<file path="src/rtl/tmp_pkg.sv">
// Shared definitions for the temperature sample path: FSM states and range limits.
// calcu_tmp reuses the sensor range constants so both ends agree on what is plausible.
package tmp_pkg;

    localparam int         DATA_W_DEF   = 8;
    localparam logic [7:0] SENSOR_MIN_C = 8'd0;
    localparam logic [7:0] SENSOR_MAX_C = 8'd125;
    localparam logic [7:0] MAX_VALID_DEF = SENSOR_MAX_C;

    typedef enum logic [1:0] {
        IDLE   = 2'd0,
        CHECK  = 2'd1,
        ACCUM  = 2'd2,
        OUTPUT = 2'd3
    } state_t;

endpackage

</file>
<file path="src/rtl/tmp_avg_ring.sv">
// Ring buffer with running sum for a power-of-two moving average.
// A push always wins over a flush arriving in the same cycle.
module tmp_avg_ring #(
    parameter int DATA_W     = 8,
    parameter int DEPTH_LOG2 = 3
) (
    input  logic                         clk,
    input  logic                         rst,
    input  logic                         push,
    input  logic [DATA_W-1:0]            data_in,
    input  logic                         flush,
    output logic [DATA_W+DEPTH_LOG2-1:0] sum,
    output logic                         full
);

    localparam int DEPTH = 1 << DEPTH_LOG2;
    localparam int SUM_W = DATA_W + DEPTH_LOG2;

    logic [DATA_W-1:0]     mem [DEPTH];
    logic [DEPTH_LOG2-1:0] wr_ptr;
    logic [DEPTH_LOG2:0]   fill;
    logic [DATA_W-1:0]     oldest;

    assign full   = (fill == (DEPTH_LOG2+1)'(DEPTH));
    // Until the window is full the slot being overwritten has never been summed.
    assign oldest = full ? mem[wr_ptr] : '0;

    always_ff @(posedge clk) begin
        if (rst) begin
            for (int i = 0; i < DEPTH; i++) begin
                mem[i] <= '0;
            end
            wr_ptr <= '0;
            fill   <= '0;
            sum    <= '0;
        end else if (push) begin
            mem[wr_ptr] <= data_in;
            wr_ptr      <= wr_ptr + 1'b1;
            if (!full) begin
                fill <= fill + 1'b1;
            end
            sum <= sum + SUM_W'(data_in) - SUM_W'(oldest);
        end else if (flush) begin
            wr_ptr <= '0;
            fill   <= '0;
            sum    <= '0;
        end
    end

endmodule

</file>
<file path="src/rtl/tmp_sample_filter.sv">
// Captures raw I2C temperature reads, rejects implausible values, averages
// accepted samples and flags the output stale when the sensor goes quiet.
module tmp_sample_filter
    import tmp_pkg::*;
#(
    parameter int                DATA_W      = DATA_W_DEF,
    parameter int                DEPTH_LOG2  = 3,
    parameter logic [DATA_W-1:0] MAX_VALID   = DATA_W'(MAX_VALID_DEF),
    parameter int                TIMEOUT_CYC = 100_000_000
) (
    input  logic              clk,
    input  logic              rst,
    input  logic              i2c_done,
    input  logic [DATA_W-1:0] i2c_r_data,
    output logic [DATA_W-1:0] tmp_out,
    output logic              tmp_valid,
    output logic              tmp_update,
    output logic              stale,
    output logic [7:0]        reject_cnt,
    output state_t            fsm_state
);

    localparam int SUM_W = DATA_W + DEPTH_LOG2;
    localparam int CNT_W = $clog2(TIMEOUT_CYC + 1);

    state_t            state;
    logic              done_q;
    logic              start;
    logic [DATA_W-1:0] raw_q;
    logic [CNT_W-1:0]  tmo_cnt;
    logic              tmo_hit;
    logic              push;
    logic              flush;
    logic              full;
    logic [SUM_W-1:0]  sum;
    logic [SUM_W:0]    rounded;

    assign start     = i2c_done & ~done_q;
    assign push      = (state == ACCUM);
    assign tmo_hit   = (tmo_cnt == CNT_W'(TIMEOUT_CYC - 1));
    assign flush     = tmo_hit & ~push;
    assign rounded   = {1'b0, sum} + (SUM_W+1)'(1 << (DEPTH_LOG2 - 1));
    assign fsm_state = state;

    tmp_avg_ring #(
        .DATA_W     (DATA_W),
        .DEPTH_LOG2 (DEPTH_LOG2)
    ) u_ring (
        .clk     (clk),
        .rst     (rst),
        .push    (push),
        .data_in (raw_q),
        .flush   (flush),
        .sum     (sum),
        .full    (full)
    );

    always_ff @(posedge clk) begin
        if (rst) begin
            // Loading done_q here stops a level held across reset release from looking like a new edge.
            done_q     <= i2c_done;
            state      <= IDLE;
            raw_q      <= '0;
            tmp_out    <= '0;
            tmp_valid  <= 1'b0;
            tmp_update <= 1'b0;
            stale      <= 1'b0;
            reject_cnt <= '0;
            tmo_cnt    <= '0;
        end else begin
            done_q     <= i2c_done;
            tmp_update <= 1'b0;

            case (state)
                IDLE: begin
                    if (start) begin
                        raw_q <= i2c_r_data;
                        state <= CHECK;
                    end
                end
                CHECK: begin
                    if (raw_q[DATA_W-1] || (raw_q > MAX_VALID)) begin
                        if (reject_cnt != 8'hFF) begin
                            reject_cnt <= reject_cnt + 8'd1;
                        end
                        state <= IDLE;
                    end else begin
                        state <= ACCUM;
                    end
                end
                ACCUM: begin
                    state <= OUTPUT;
                end
                OUTPUT: begin
                    tmp_out    <= full ? rounded[DEPTH_LOG2 +: DATA_W] : raw_q;
                    tmp_update <= 1'b1;
                    tmp_valid  <= 1'b1;
                    state      <= IDLE;
                end
                default: state <= IDLE;
            endcase

            // The counter parks at TIMEOUT_CYC until the next accepted sample.
            if (push) begin
                tmo_cnt <= '0;
                stale   <= 1'b0;
            end else if (tmo_cnt < CNT_W'(TIMEOUT_CYC)) begin
                tmo_cnt <= tmo_cnt + 1'b1;
                if (tmo_hit) begin
                    stale     <= 1'b1;
                    tmp_valid <= 1'b0;
                end
            end
        end
    end

endmodule
</file>
<file path="config.mk">
export PLATFORM = ihp-sg13g2
export DESIGN_NAME = tmp_sample_filter
export DESIGN_NICKNAME = d
export VERILOG_FILES = /design/src/rtl/tmp_pkg.sv /design/src/rtl/tmp_avg_ring.sv /design/src/rtl/tmp_sample_filter.sv
export SDC_FILE = /design/constraint.sdc
export NUM_CORES = 1
export LEC_CHECK = 0
export ABC_AREA = 1
export BUFFER_PORTS_ARGS = -buffer_cell sg13g2_buf_2
export CAP_MARGIN = 20
export CORE_ASPECT_RATIO = 1.5
export CORE_UTILIZATION = 60
export DETAILED_ROUTE_END_ITERATION = 16
export GPL_ROUTABILITY_DRIVEN = 0
export PLACE_DENSITY = 0.81
export SLEW_MARGIN = 40
export SYNTH_ARGS = -nofsm -noshare
export SYNTH_HDL_FRONTEND = slang
export SYNTH_HIERARCHICAL = 1
export SYNTH_SLANG_ARGS = --single-unit
</file>
<file path="constraint.sdc">
create_clock -name clk -period 3.91 [get_ports clk]
set_clock_uncertainty 0.15 [all_clocks]
set_input_delay 0.782 -clock clk [delete_from_list [all_inputs] [get_ports clk]]
set_output_delay 0.782 -clock clk [all_outputs]
set_load 0.005 [all_outputs]
</file>
<file path="ihp-sg13g2_excerpts/config.mk">
# From ihp-sg13g2/config.mk (excerpt)
# A value set with ?= is a default, which the design's own settings replace.
export DONT_USE_CELLS += \
sg13g2_lgcp_1 \
sg13g2_sighold \
sg13g2_slgcp_1 \
sg13g2_dfrbp_2
export MIN_ROUTING_LAYER    ?= Metal2
export MAX_ROUTING_LAYER    ?= Metal5
</file>
<file path="ihp-sg13g2_excerpts/tech.lef">
# From ihp-sg13g2/lef/sg13g2_tech.lef (excerpt)
LAYER Metal1
  TYPE ROUTING ;
  DIRECTION HORIZONTAL ;
  PITCH 0.42 ;
  WIDTH 0.16 ;
END Metal1
LAYER Metal2
  TYPE ROUTING ;
  DIRECTION VERTICAL ;
  PITCH 0.48 ;
  WIDTH 0.20 ;
END Metal2
LAYER Metal3
  TYPE ROUTING ;
  DIRECTION HORIZONTAL ;
  PITCH 0.42 ;
  WIDTH 0.20 ;
END Metal3
LAYER Metal4
  TYPE ROUTING ;
  DIRECTION VERTICAL ;
  PITCH 0.48 ;
  WIDTH 0.20 ;
END Metal4
LAYER Metal5
  TYPE ROUTING ;
  DIRECTION HORIZONTAL ;
  PITCH 0.42 ;
  WIDTH 0.20 ;
END Metal5
# From ihp-sg13g2/lef/sg13g2_stdcell.lef (excerpt)
SITE CoreSite
  CLASS CORE ;
  SIZE 0.48 BY 3.78 ;
END CoreSite
</file>
<file path="ihp-sg13g2_excerpts/setRC.tcl">
# From ihp-sg13g2/setRC.tcl (excerpt)
# kohm/um and pF/um, for estimates until the routed wires are extracted.
set_layer_rc -layer Metal2 -resistance 2.53519E-03 -capacitance 1.69121E-04
set_layer_rc -layer Metal3 -resistance 1.54329E-03 -capacitance 1.82832E-04
set_layer_rc -layer Metal4 -resistance 6.31424E-04 -capacitance 1.66454E-04
set_layer_rc -layer Metal5 -resistance 6.84051E-04 -capacitance 8.57431E-05
set_wire_rc -signal -resistance 2.07259E-03 -capacitance 1.73072E-04
set_wire_rc -clock -resistance 2.48603E-03 -capacitance 1.44812E-04
</file>
<file path="ihp-sg13g2_excerpts/cells.lib">
/* Parts of the Liberty data used for synthesis and timing (excerpt, values as in the source). It
   holds, for a selection of cell families, the type with the most instances after synthesis of the
   first run. Some cells of the worst setup path after synthesis of the first run are included. Some
   of that path's arcs have their delay table, with only the index points near the path's slews and
   loads. Where several tables fit an arc's edges, the slowest sets its delay; tables that set no
   delay on this path are left out. Other cells, attributes and tables are omitted. */
/* ihp-sg13g2/lib/sg13g2_stdcell_typ_1p20V_25C.lib */
library (sg13g2_stdcell_typ_1p20V_25C) {
  delay_model : table_lookup;
  capacitive_load_unit (1,pf);
  leakage_power_unit : "1pW";
  time_unit : "1ns";
  voltage_unit : "1V";
  nom_temperature : 25;
  nom_voltage : 1.2;
  operating_conditions (sg13g2_stdcell_typ_1p20V_25C) {
    process : 1;
    temperature : 25;
    voltage : 1.2;
  }
  lu_table_template (TIMING_DELAY_7x7ds1) {
    variable_1 : input_net_transition;
    variable_2 : total_output_net_capacitance;
  }
  cell (sg13g2_a21o_1) {
    area : 12.7008;
    pin (X) {
      direction : "output";
      function : "((A1*A2)+B1)";
      timing () {
        related_pin : "A1";
        timing_sense : positive_unate;
        timing_type : combinational;
        when : "!B1";
        cell_rise (TIMING_DELAY_7x7ds1) {
          index_1 ("0.0186, 0.0966");
          index_2 ("0.001, 0.0234, 0.039");
          values ( \
            "0.0807687, 0.15146, 0.195473", \
            "0.116643, 0.187459, 0.231451" \
          );
        }
      }
    }
    pin (A1) {
      direction : "input";
      capacitance : 0.00271758;
    }
    pin (A2) {
      direction : "input";
      capacitance : 0.00280734;
    }
    pin (B1) {
      direction : "input";
      capacitance : 0.00263163;
    }
  }
  cell (sg13g2_buf_8) {
    area : 23.5872;
    pin (X) {
      direction : "output";
      function : "A";
      timing () {
        related_pin : "A";
        timing_sense : positive_unate;
        timing_type : combinational;
        cell_rise (TIMING_DELAY_7x7ds1) {
          index_1 ("0.0186, 0.0966");
          index_2 ("0.001, 0.1872");
          values ( \
            "0.0558704, 0.128711", \
            "0.0936785, 0.167695" \
          );
        }
      }
    }
    pin (A) {
      direction : "input";
      capacitance : 0.00856578;
    }
  }
  cell (sg13g2_dfrbpq_1) {
    area : 48.9888;
    cell_leakage_power : 510.516;
    pin (Q) {
      direction : "output";
      function : "IQ";
    }
    pin (CLK) {
      direction : "input";
      capacitance : 0.00276968;
    }
    pin (D) {
      direction : "input";
      capacitance : 0.00141962;
    }
    pin (RESET_B) {
      direction : "input";
      capacitance : 0.00508666;
    }
    ff (IQ,IQN) {
      clear : "RESET_B'";
      clocked_on : "CLK";
      next_state : "D";
    }
  }
  cell (sg13g2_mux2_1) {
    area : 18.144;
    pin (X) {
      direction : "output";
      function : "(!S*A0)+(S*A1)";
      timing () {
        related_pin : "S";
        timing_sense : negative_unate;
        timing_type : combinational;
        when : "(A0 * !A1)";
        cell_fall (TIMING_DELAY_7x7ds1) {
          index_1 ("0.0186, 0.0966");
          index_2 ("0.001, 0.0234");
          values ( \
            "0.138607, 0.204684", \
            "0.171992, 0.237997" \
          );
        }
      }
    }
    pin (A0) {
      direction : "input";
      capacitance : 0.00278055;
    }
    pin (A1) {
      direction : "input";
      capacitance : 0.00288461;
    }
    pin (S) {
      direction : "input";
      capacitance : 0.00505031;
    }
  }
  cell (sg13g2_nand2_1) {
    area : 7.2576;
    cell_leakage_power : 81.2456;
    pin (Y) {
      direction : "output";
      function : "!(A*B)";
    }
    pin (A) {
      direction : "input";
      capacitance : 0.00288593;
    }
    pin (B) {
      direction : "input";
      capacitance : 0.00297812;
    }
  }
  cell (sg13g2_nand3_1) {
    area : 9.072;
    pin (Y) {
      direction : "output";
      function : "!(A*B*C)";
      timing () {
        related_pin : "A";
        timing_sense : negative_unate;
        timing_type : combinational;
        cell_fall (TIMING_DELAY_7x7ds1) {
          index_1 ("0.0186, 0.0966");
          index_2 ("0.001, 0.0234, 0.039");
          values ( \
            "0.0439296, 0.180243, 0.273306", \
            "0.0694206, 0.217081, 0.310674" \
          );
        }
      }
    }
    pin (A) {
      direction : "input";
      capacitance : 0.00287977;
    }
    pin (B) {
      direction : "input";
      capacitance : 0.00300949;
    }
    pin (C) {
      direction : "input";
      capacitance : 0.00297917;
    }
  }
  cell (sg13g2_nor2b_1) {
    area : 9.072;
    pin (Y) {
      direction : "output";
      function : "!(A+!B_N)";
      timing () {
        related_pin : "B_N";
        timing_sense : positive_unate;
        timing_type : combinational;
        cell_rise (TIMING_DELAY_7x7ds1) {
          index_1 ("0.0186, 0.0966");
          index_2 ("0.001, 0.0234");
          values ( \
            "0.0718906, 0.203199", \
            "0.105429, 0.236985" \
          );
        }
      }
    }
    pin (A) {
      direction : "input";
      capacitance : 0.00292348;
    }
    pin (B_N) {
      direction : "input";
      capacitance : 0.00226593;
    }
  }
  cell (sg13g2_o21ai_1) {
    area : 9.072;
    cell_leakage_power : 126.64;
    pin (Y) {
      direction : "output";
      function : "!((A1+A2)*B1)";
    }
    pin (A1) {
      direction : "input";
      capacitance : 0.00337155;
    }
    pin (A2) {
      direction : "input";
      capacitance : 0.0033406;
    }
    pin (B1) {
      direction : "input";
      capacitance : 0.00320963;
    }
  }
  cell (sg13g2_xor2_1) {
    area : 14.5152;
    pin (X) {
      direction : "output";
      function : "(A^B)";
      timing () {
        related_pin : "B";
        timing_sense : positive_unate;
        timing_type : combinational;
        when : "!A";
        cell_rise (TIMING_DELAY_7x7ds1) {
          index_1 ("0.0186, 0.0966");
          index_2 ("0.001, 0.0234, 0.039");
          values ( \
            "0.0748588, 0.203347, 0.292217", \
            "0.106176, 0.236836, 0.326459" \
          );
        }
      }
    }
    pin (A) {
      direction : "input";
      capacitance : 0.00574527;
    }
    pin (B) {
      direction : "input";
      capacitance : 0.00513561;
    }
  }
}
</file>
After elaboration in Yosys (flattened, before gate mapping)

Memories as Yosys holds them, arrays and structs flattened. A register that Yosys moved wholly into a read port is not among the register bits.
Index checks and enable logic that the tools add are counted.

Bitwise gates (word level): 4
Add/subtract/negate cells: 7
$lt $le $gt $ge: 2
Eq/ne operators: 8
Muxes and demuxes: 27
Reduce and logical (&&, ||, !) cells: 9

Operators with widths:

| cell                                                                             | number |
|---|---|
| 27-bit by 1-bit adder with 27-bit output (second input constant)                 | 1 |
| 27-bit equality test (second input constant)                                     | 1 |
| 27-bit less-than comparator (second input constant)                              | 1 |
| 8-bit two-way mux                                                                | 3 |
| 11-bit two-way mux                                                               | 2 |
| 3-bit two-way mux                                                                | 5 |
| 4-bit two-way mux                                                                | 3 |
| 11-bit by 3-bit adder with 11-bit output (second input constant)                 | 1 |
| 11-bit by 8-bit adder with 11-bit output                                         | 1 |
| 1-bit two-way mux                                                                | 11 |
| 11-bit by 8-bit subtractor with 11-bit output                                    | 1 |
| 8-bit by 1-bit adder with 8-bit output (second input constant)                   | 1 |
| 8-bit by 7-bit greater-than comparator with 1-bit output (second input constant) | 1 |
| 8-bit != test (second input constant)                                            | 1 |
| 2-bit one-hot mux with 4 select lines                                            | 1 |
| 8-bit OR reduction                                                               | 1 |
| 2-bit AND reduction                                                              | 3 |
| 4-bit by 1-bit adder with 4-bit output (second input constant)                   | 1 |
| 2-bit equality test (second input constant)                                      | 2 |
| 4-bit equality test (second input constant)                                      | 1 |
| 2-bit two-way mux                                                                | 2 |
| 2-bit != test (second input constant)                                            | 2 |
| 3-bit by 1-bit adder with 3-bit output (second input constant)                   | 1 |
| 3-bit AND reduction                                                              | 1 |
| other kinds (7)                                                                  | 9 |

Register bits: 75
Output and inout port bits: 21
Memories kept: 1
Word-level logic and storage cells: 70
RAM bits: 64

Memories:

| memory     | words | width | rd ports | clocked after memory_dff | wr ports | line               | text |
|---|---|---|---|---|---|---|---|
| u_ring.mem | 8     | 8     | 1        | 1                        | 8        | tmp_avg_ring.sv:19 | `logic [DATA_W-1:0] mem [DEPTH];` |

Longest topological paths before layout

Gate-level depths: netlist of the first run.

Depth in word-level cells: 7
Gate-level depth with buffers: 25

Hierarchy

Netlist of the first run, hierarchy kept.

Modules (own cells, without submodules):

| module            | instances | cells each | area an instance (µm²) |
|---|---|---|---|
| tmp_avg_ring      | 1         | 566        | 8476.6 |
| tmp_sample_filter | 1         | 333        | 5035.0 |

Worst setup path before layout of the first run

OpenSTA, ideal clock, no wires.

Path kind: register to register
From: register with a tool-made name
To: register u_ring.sum[10]
Arrival time: 1.748 ns
Path buffers: 3
Path slack: 1.886 ns
Stages on the path, launching flop included: 19
Setup time: 0.126 ns
Period minus slack after synthesis: 2.024 ns
Cell sequence: dfrbpq_1 -> buf_8 -> buf_8 -> buf_2 -> mux2_1 -> a22oi_1 -> nand2_1 -> nand3_1 -> xor2_1 -> a21o_1 -> nand2b_1 -> nor2b_1 -> nor2b_1 -> nand2_2 -> nand2_2 -> nand3_1 -> nand3_1 -> nand3_1 -> a21oi_1

RTL lines:

| item                 | line               | text |
|---|---|---|
| to (signal assigned) | tmp_avg_ring.sv:42 | `sum <= sum + SUM_W'(data_in) - SUM_W'(oldest);` |
| to (decl)            | tmp_avg_ring.sv:12 | `output logic [DATA_W+DEPTH_LOG2-1:0] sum,` |

Cells and area after synthesis of the first run, for the excerpt's cell types

Cells by type:

| cell             | number | area of all instances (µm²) |
|---|---|---|
| nand2_1          | 161    | 1168.5 |
| dfrbpq_1         | 142    | 6956.4 |
| o21ai_1          | 103    | 934.4 |
| nand3_1          | 53     | 480.8 |
| nor2b_1          | 16     | 145.2 |
| xor2_1           | 7      | 101.6 |
| buf_8            | 5      | 117.9 |
| mux2_1           | 5      | 90.7 |
| a21o_1           | 5      | 63.5 |
| other types (26) | 402    | 3452.6 |
| total            | 899    | 13511.6 |

Worst setup path after synthesis of the first run, arc by arc

OpenSTA, ideal clock, no wires.

Path kind: register to register
Clock arrival at the launching flip-flop: 0.0000 ns

Arc by arc:

| cell     | arc      | edge in and out | input transition (ns) | load capacitance (pF) | cell delay (ns) | arrival at the output (ns) |
|---|---|---|---|---|---|---|
| dfrbpq_1 | CLK -> Q | rise -> rise    | 0.0000                | 0.0087                | 0.1698          | 0.1698 |
| buf_8    | A -> X   | rise -> rise    | 0.0467                | 0.0470                | 0.0876          | 0.2574 |
| buf_8    | A -> X   | rise -> rise    | 0.0377                | 0.0368                | 0.0792          | 0.3366 |
| buf_2    | A -> X   | rise -> rise    | 0.0325                | 0.0353                | 0.1155          | 0.4521 |
| mux2_1   | S -> X   | rise -> fall    | 0.0820                | 0.0030                | 0.1715          | 0.6236 |
| a22oi_1  | B2 -> Y  | fall -> rise    | 0.0353                | 0.0029                | 0.0664          | 0.6899 |
| nand2_1  | A -> Y   | rise -> fall    | 0.0700                | 0.0028                | 0.0539          | 0.7438 |
| nand3_1  | A -> Y   | fall -> rise    | 0.0386                | 0.0078                | 0.0524          | 0.7963 |
| xor2_1   | B -> X   | rise -> rise    | 0.0578                | 0.0078                | 0.1300          | 0.9263 |
| a21o_1   | A1 -> X  | rise -> rise    | 0.0949                | 0.0046                | 0.1272          | 1.0535 |
| nand2b_1 | A_N -> Y | rise -> rise    | 0.0358                | 0.0054                | 0.0723          | 1.1258 |
| nor2b_1  | B_N -> Y | rise -> rise    | 0.0438                | 0.0084                | 0.1258          | 1.2516 |
| nor2b_1  | B_N -> Y | rise -> rise    | 0.0910                | 0.0060                | 0.1321          | 1.3837 |
| nand2_2  | B -> Y   | rise -> fall    | 0.0750                | 0.0055                | 0.0615          | 1.4452 |
| nand2_2  | A -> Y   | fall -> rise    | 0.0347                | 0.0094                | 0.0373          | 1.4824 |
| nand3_1  | A -> Y   | rise -> fall    | 0.0401                | 0.0057                | 0.0801          | 1.5626 |
| nand3_1  | A -> Y   | fall -> rise    | 0.0773                | 0.0031                | 0.0508          | 1.6134 |
| nand3_1  | B -> Y   | rise -> fall    | 0.0427                | 0.0030                | 0.0739          | 1.6873 |
| a21oi_1  | A1 -> Y  | fall -> rise    | 0.0538                | 0.0014                | 0.0610          | 1.7483 |

Arrival time: 1.7483 ns
Data required time: 3.6339 ns
Path slack: 1.8856 ns

==> qor.yml, run 1 <==
global_routing:
  grt_pass1_vias: 6378
  grt_max_degree: 17
  grt_pass1_wl_um: 38800
  grt_use_total_pct: 9.67
  grt-ovfl-total: 0
  antenna_found_initial: 0
place:
  place_ws_ns: 1.21
  io_buffers: 31
  dp_hpwl_um: 17800
  place_area_um2: 14700
cts:
  cts_max_level: 5
  cts_tree: "done"
  cts_root_buf: "buf_8"
  cts.repair.resized: 0
  cts_setup_buffers: 0
  cts_buffers: 49
  cts_hold_buf: 0
  clkTransAtPathRegs_ns: 0.03
  cts.sinks: 142
  cts_max_path_buffers: 3
  clk_latency_ns: 0.37
power_and_ir_drop:
  combPwrFrac_pct: 5.2
  seq_power_share_pct: 50.9
  intPower_w: 0.00329
  p_sw_share_pct: 17.0
  powerDensity_nw_per_um2: 243
  peakVddDrop_mv: 4.81
  power_leakage_nw: 445
  p_clk_share_pct: 43.9
  p_switching_w: 0.000673
run_status:
  outcome: "finished with violations"
  violations: "max-fanout violations"
worst_setup_path:
  critPathLaunchType: "flip-flop"
  ff2ff_path_depth: 23
  critPathCaptureType: "flip-flop"
  rrSetupSlack_ns: 1.14
  arrival_ns: 2.86
  cp.required_ns: 4.00
  crit_type: "reg2reg"
  r2r-end: "u_ring/sum[10]"
  worstPathMaxFanout: 8
yosys:
  ys_ff_latch: 142
  syn_inst: 899
  syn_area_per_cell_um2: 15.0
  synthDistinctLibCells: 35
  yosysWarnings: 4
  synth.yosys.seq_area_share_pct: 51.5
  syn-cell-area_um2: 13500
floorplanning:
  die_area_um2: 34500
  dieWidth_um: 158
  tap_cells: 0
  die_h_um: 219
  start_util_pct: 61.1
  core_um2: 22100
  rows: 48
  io-pin-count: 32
timing:
  timing.setup.tns_ns: 0
  tightest_slew_ns: 0.447
  period_share_pct: 70.9
  rsz0062_at_grt: "false"
  setup_violations: 0
  fmax_mhz: 360
  setup_ws_ns: 1.14
  fanout_violations: 1
  hold_violations: 0
  slew_violations: 0
  maxSlewHeadroom_pct: 82.2
  period_needed_ns: 2.77
hold_path:
  min-delay-start: "u_ring/mem[7][4]"
  min_to: "u_ring/mem[7][4]"
  hp-class: "reg2reg"
  min_path_cells: 2
drt:
  wl_per_cell_um: 21.0
  drc: 0
  wl_metal2_um: 13300
  finalWirelength_um: 24000
  vias_per_cell: 5.71
  wl_metal3_um: 9240
  drtIter0Drc: 394
  drt_first_pass_iters: 5
  vias: 6531
  ant_nets: 0
  wl_metal4_um: 1500
cells_and_area:
  final_layout_size_suffix_gt1_share_pct: 9.62
  postLayoutCellArea_um2: 16300
  final_common_cell: "nand2_1"
  diodes: 0
  area_growth_syn_to_layout_pct: 20.8
  fin_util_pct: 73.8
  layout_common_cells: "nand2_1 (161), dfrbpq_1 (142), tiehi (142)"
  nNetsFinal: 1143
run:
  cap_violations: 0
## power groups by stage
stage	Clock (W)	Sequential [W]	Combinational, W
2_1_floorplan	0	0.00203	0.000158
4_1_cts	0.00175	0.00202	0.000203
3_3_place_gp	0	0.00203	0.000197
5_1_grt	0.00183	0.00202	0.000232
6_report	0.00174	0.00202	0.000208
3_5_place_dp	0	0.00203	0.000200
## per-stage QoR
step                instances  power, W  hold WS [ns]
floorplan                1039   0.00219         0.115
global route             1144   0.00408         0.148
CTS                      1144   0.00397         0.134
global placement         1081   0.00223         0.124
finish                   1144   0.00397         0.136
detailed placement       1081   0.00223         0.128
## worst max-delay path by stage
stage	to	startpoint
finish	u_ring/sum[10]	flip-flop
global route	u_ring/sum[10]	flip-flop
CTS	u_ring/sum[10]	flip-flop
detailed placement	u_ring/sum[9]	flip-flop
global placement	u_ring/sum[9]	flip-flop
floorplan	u_ring/sum[10]	flip-flop
## sequential cells by signal (all words and copies together) (netlist names), named ones only
signal,cells
done_q,1
fsm_state,2
raw_q,8
reject_cnt,8
stale,1
tmo_cnt,27
tmp_out,8
tmp_update,1
tmp_valid,1
u_ring/fill,4
u_ring/mem,64
u_ring/sum,11
u_ring/wr_ptr,3
## Yosys cell counts
cell type    n  share of area (%)
nor3_1      31                2.1
inv_1       84                3.4
or2_1        1              0.067
dfrbpq_1   142                 51
mux2_1       5               0.67
nor3_2       3               0.36
buf_4        2               0.21
nand3b_1     5               0.47
a21oi_2      2               0.21
tiehi        2               0.11
o21ai_1    103                6.9
buf_16       1               0.34
a21o_1       5               0.47
xnor2_1     12                1.3
nor4_1       5               0.40
nand2b_1    40                2.7
buf_2        4               0.27
nand3_1     53                3.6
inv_2        3               0.16
nand2b_2     1               0.11
nand2_2     14                1.1
and2_1      11               0.74
a21oi_1     89                6.0
xor2_1       7               0.75
nor2b_2      3               0.28
and3_1       1              0.094
nor2b_1     16                1.1
buf_8        5               0.87
nor2_1      59                3.2
nand4_1      5               0.40
a22oi_1      6               0.48
inv_8        1               0.13
buf_1       14               0.75
nand2_1    161                8.6
nor2_2       3               0.24
## cells by family (layout without fill, tap and decap cells)
family | Yosys count | count (layout) | synth area share, %
simple gates | 412 | 412 | 25.5
other cells | 2 | 142 | 0.107
mux | 5 | 5 | 0.671
compound gates | 205 | 205 | 14.1
flops | 142 | 142 | 51.5
buf+inv | 114 | 219 | 6.12
xor+xnor | 19 | 19 | 2.04
## worst max-delay path, stage by stage (launching register included)
cell and delay, ns:
dfrbpq_1 0.26, buf_1 0.22, buf_1 0.21, buf_1 0.21, nand2b_1 0.09, nand3_1 0.05, nand3_1 0.09, nand3_1 0.08
nand2_2 0.07, nand3_1 0.06, nand2_2 0.06, nor2_1 0.10, a21oi_2 0.06, o21ai_1 0.17, nand2_2 0.08, nand2_2 0.05
nand3_1 0.12, nand2_2 0.07, nand2_2 0.05, nand2_2 0.04, nand3_1 0.10, nand3_1 0.06, nand3_1 0.10, a21oi_1 0.09
## cell type report
type | count | area (µm²)
clock inverter | 14 | 76.2
sequential | 142 | 6960
multi-input combinational | 641 | 5710
inverter | 88 | 497
clock buffer | 49 | 1500
fill | 1037 | 5790
tie | 142 | 1030
timing repair buffer | 68 | 550
## layer usage
layer	share of wire, %	track usage (%)
Metal5	0.025	0
Metal3	38	13.4
Metal2	55	25.7
Metal4	6.2	0.881
Note: power is estimated with default switching activity, not from simulation.
==> run 2: changes to the inputs <==
clock period = 2.8 ns   (was 3.91 ns; I/O delays follow)
==> run 2 against run 1 <==
Worst hold slack worse by 0.00083 ns; via count about the same; flip-flop and latch count did not move; sequential share of layout area about the same; critical endpoint unchanged; critical path depth shrank 1; clock power increased by 40%; global-route usage rose by 0.17 points; non-clock buffer count increased by 2; die area unchanged; cell count increased by 0.17%; register-to-register slack worse by 0.89 ns; the run still ends with max-fanout violations unresolved.
==> qor.yml, run 2 (synthesis gave the netlist of run 1 again) <==
worst_setup_path:
  ff2ff_path_depth: 22  # -4.3%
  critPathLaunchType: "flip-flop"
  worstPathMaxFanout: 8  # unchanged
  arrival_ns: 2.63  # -0.23 ns
  crit_type: "reg2reg"
  critPathCaptureType: "flip-flop"
  cp.required_ns: 2.88  # -1.12 ns
power_and_ir_drop:
  peakVddDrop_mv: 5.35  # +11%
  p_total_w: 0.00554  # +40%
  powerDensity_nw_per_um2: 339  # +40%
  power_leakage_nw: 441  # -0.91%
cells_and_area:
  diodes: 0  # unchanged
  largest_register: "u_ring/mem"
  largest_reg_flops: 64  # unchanged
  layout_common_cells: "nand2_1 (161), dfrbpq_1 (142), tiehi (142)"
  area_growth_syn_to_layout_pct: 21.0  # about the same
  largestRegisters: "u_ring/mem: 64 flops, tmo_cnt: 27 flops, u_ring/sum: 11 flops"
  final_common_cell: "nand2_1"
  nNetsFinal: 1145  # +0.17%
  final_layout_size_suffix_gt1_share_pct: 9.69  # +0.070 points
timing:
  period_share_pct: 91.1  # +20 points
  tightest_slew_ns: 0.491  # +0.0435 ns
  maxSlewHeadroom_pct: 80.4  # -1.7 points
  setup_violations: 0  # unchanged
  hold_violations: 0  # unchanged
  period_needed_ns: 2.55  # -0.224 ns
  timing.setup.tns_ns: 0  # unchanged
  rsz0062_at_grt: "false"
  slew_violations: 0  # unchanged
  fanout_violations: 1  # unchanged
  fmax_mhz: 392  # +8.8%
floorplanning:
  start_util_pct: 61.1  # unchanged
  rows: 48  # unchanged
  dieWidth_um: 158  # unchanged
  die_h_um: 219  # unchanged
  die_area_um2: 34500  # unchanged
  io-pin-count: 32  # unchanged
  core_um2: 22100  # unchanged
  tap_cells: 0  # unchanged
cts:
  cts_hold_buf: 0  # unchanged
  cts_root_buf: "buf_8"
  cts_max_level: 5  # unchanged
  cts.sinks: 142  # unchanged
  cts_tree: "done"
  cts_buffers: 49  # unchanged
  clk_latency_ns: 0.37  # about the same
  clkTransAtPathRegs_ns: 0.03  # about the same
  cts_max_path_buffers: 3  # unchanged
global_routing:
  grt_pass1_vias: 6352  # -0.41%
  grt_use_total_pct: 9.84  # +0.17 points
  grt_pass1_wl_um: 39400  # +1.5%
  grt_max_degree: 17  # unchanged
  grt-ovfl-total: 0  # unchanged
  antenna_found_initial: 0  # unchanged
run_status:
  violations: "max-fanout violations"
  outcome: "finished with violations"
drt:
  vias: 6527  # -0.061%
  ant_nets: 0  # unchanged
  drt_first_pass_iters: 5  # unchanged
  wl_metal3_um: 9140  # -1.0%
  wl_metal4_um: 1410  # -5.9%
  vias_per_cell: 5.70  # -0.24%
  wl_per_cell_um: 21.3  # +1.4%
  wl_metal2_um: 13900  # +4.3%
  finalWirelength_um: 24400  # +1.6%
  drtIter0Drc: 426  # +8.1%
  drc: 0  # unchanged
  top_layer_used: "Metal4"
hold_path:
  min_path_cells: 2  # unchanged
  hp-class: "reg2reg"
place:
  dp_hpwl_um: 18200  # +2.0%
  io_buffers: 31  # unchanged
run:
  cap_violations: 0  # unchanged
==> run 2: final cells by class <==
class	instances	area, µm²
multi-input combinational	641	5710
fill	1065	5780
clock inverter	14	76.2
tie	142	1030
inverter	88	497
clock buffer	49	1500
timing repair buffer	70	566
sequential	142	6960
==> run 2: worst paths after layout <==
check | startpoint | to | slack, ns
max | flip-flop | u_ring/sum[10] | 0.25
min | u_ring/mem[1][2] | u_ring/mem[1][2] | 0.14
max reg2reg | flip-flop | u_ring/sum[10] | 0.25
min reg2reg | u_ring/mem[1][2] | u_ring/mem[1][2] | 0.14
==> run 2: routing by layer <==
layer / global-route usage (%) / up-vias
Metal3: 13.5 / 200
Metal2: 26.6 / 2906
Metal1: - / 3421
Metal4: 0.485 / 0
Metal5: 0 / -
==> run 2: critical path: stages, from the launching register on <==
cell,delay [ns]
dfrbpq_1,0.29
buf_2,0.17
buf_1,0.18
nand2b_1,0.09
nand3_1,0.05
nand3_1,0.10
nand3_1,0.09
nand2_2,0.07
nand3_1,0.06
nand2_2,0.06
nor2_1,0.10
a21oi_2,0.06
o21ai_1,0.17
nand2_2,0.08
nand2_2,0.05
nand3_1,0.11
nand2_2,0.06
nand2_2,0.05
nand2_2,0.04
nand3_1,0.09
nand3_1,0.06
nand3_1,0.11
a21oi_1,0.10
==> run 2: what timing repair did <==
action | in CTS | in global routing
gates resized for setup | 0 | 1
hold endpoints to repair | 0 | 0
endpoints found under the setup margin | 0 | 1
setup buffers | 0 | 0
==> run 2: metrics by stage <==
step                      setup slack [ns]  util [%]  hold slack, ns  cell area [µm²]  cells
after floorplan                      0.776         -           0.115            14500   1039
after global routing               0.00911      73.9           0.111            16300   1146
after CTS                            0.234      73.9           0.122            16300   1146
after detailed placement             0.334      66.7           0.130            14800   1083
after global placement               0.420      66.7           0.125            14800   1083
final                                0.250      73.9           0.135            16300   1146
==> run 2: report_power, final <==
group          internal (W)  switching (W)
clock               0.00171       0.000728
combinational     0.0000978       0.000193
sequential          0.00279      0.0000262
total               0.00460       0.000948
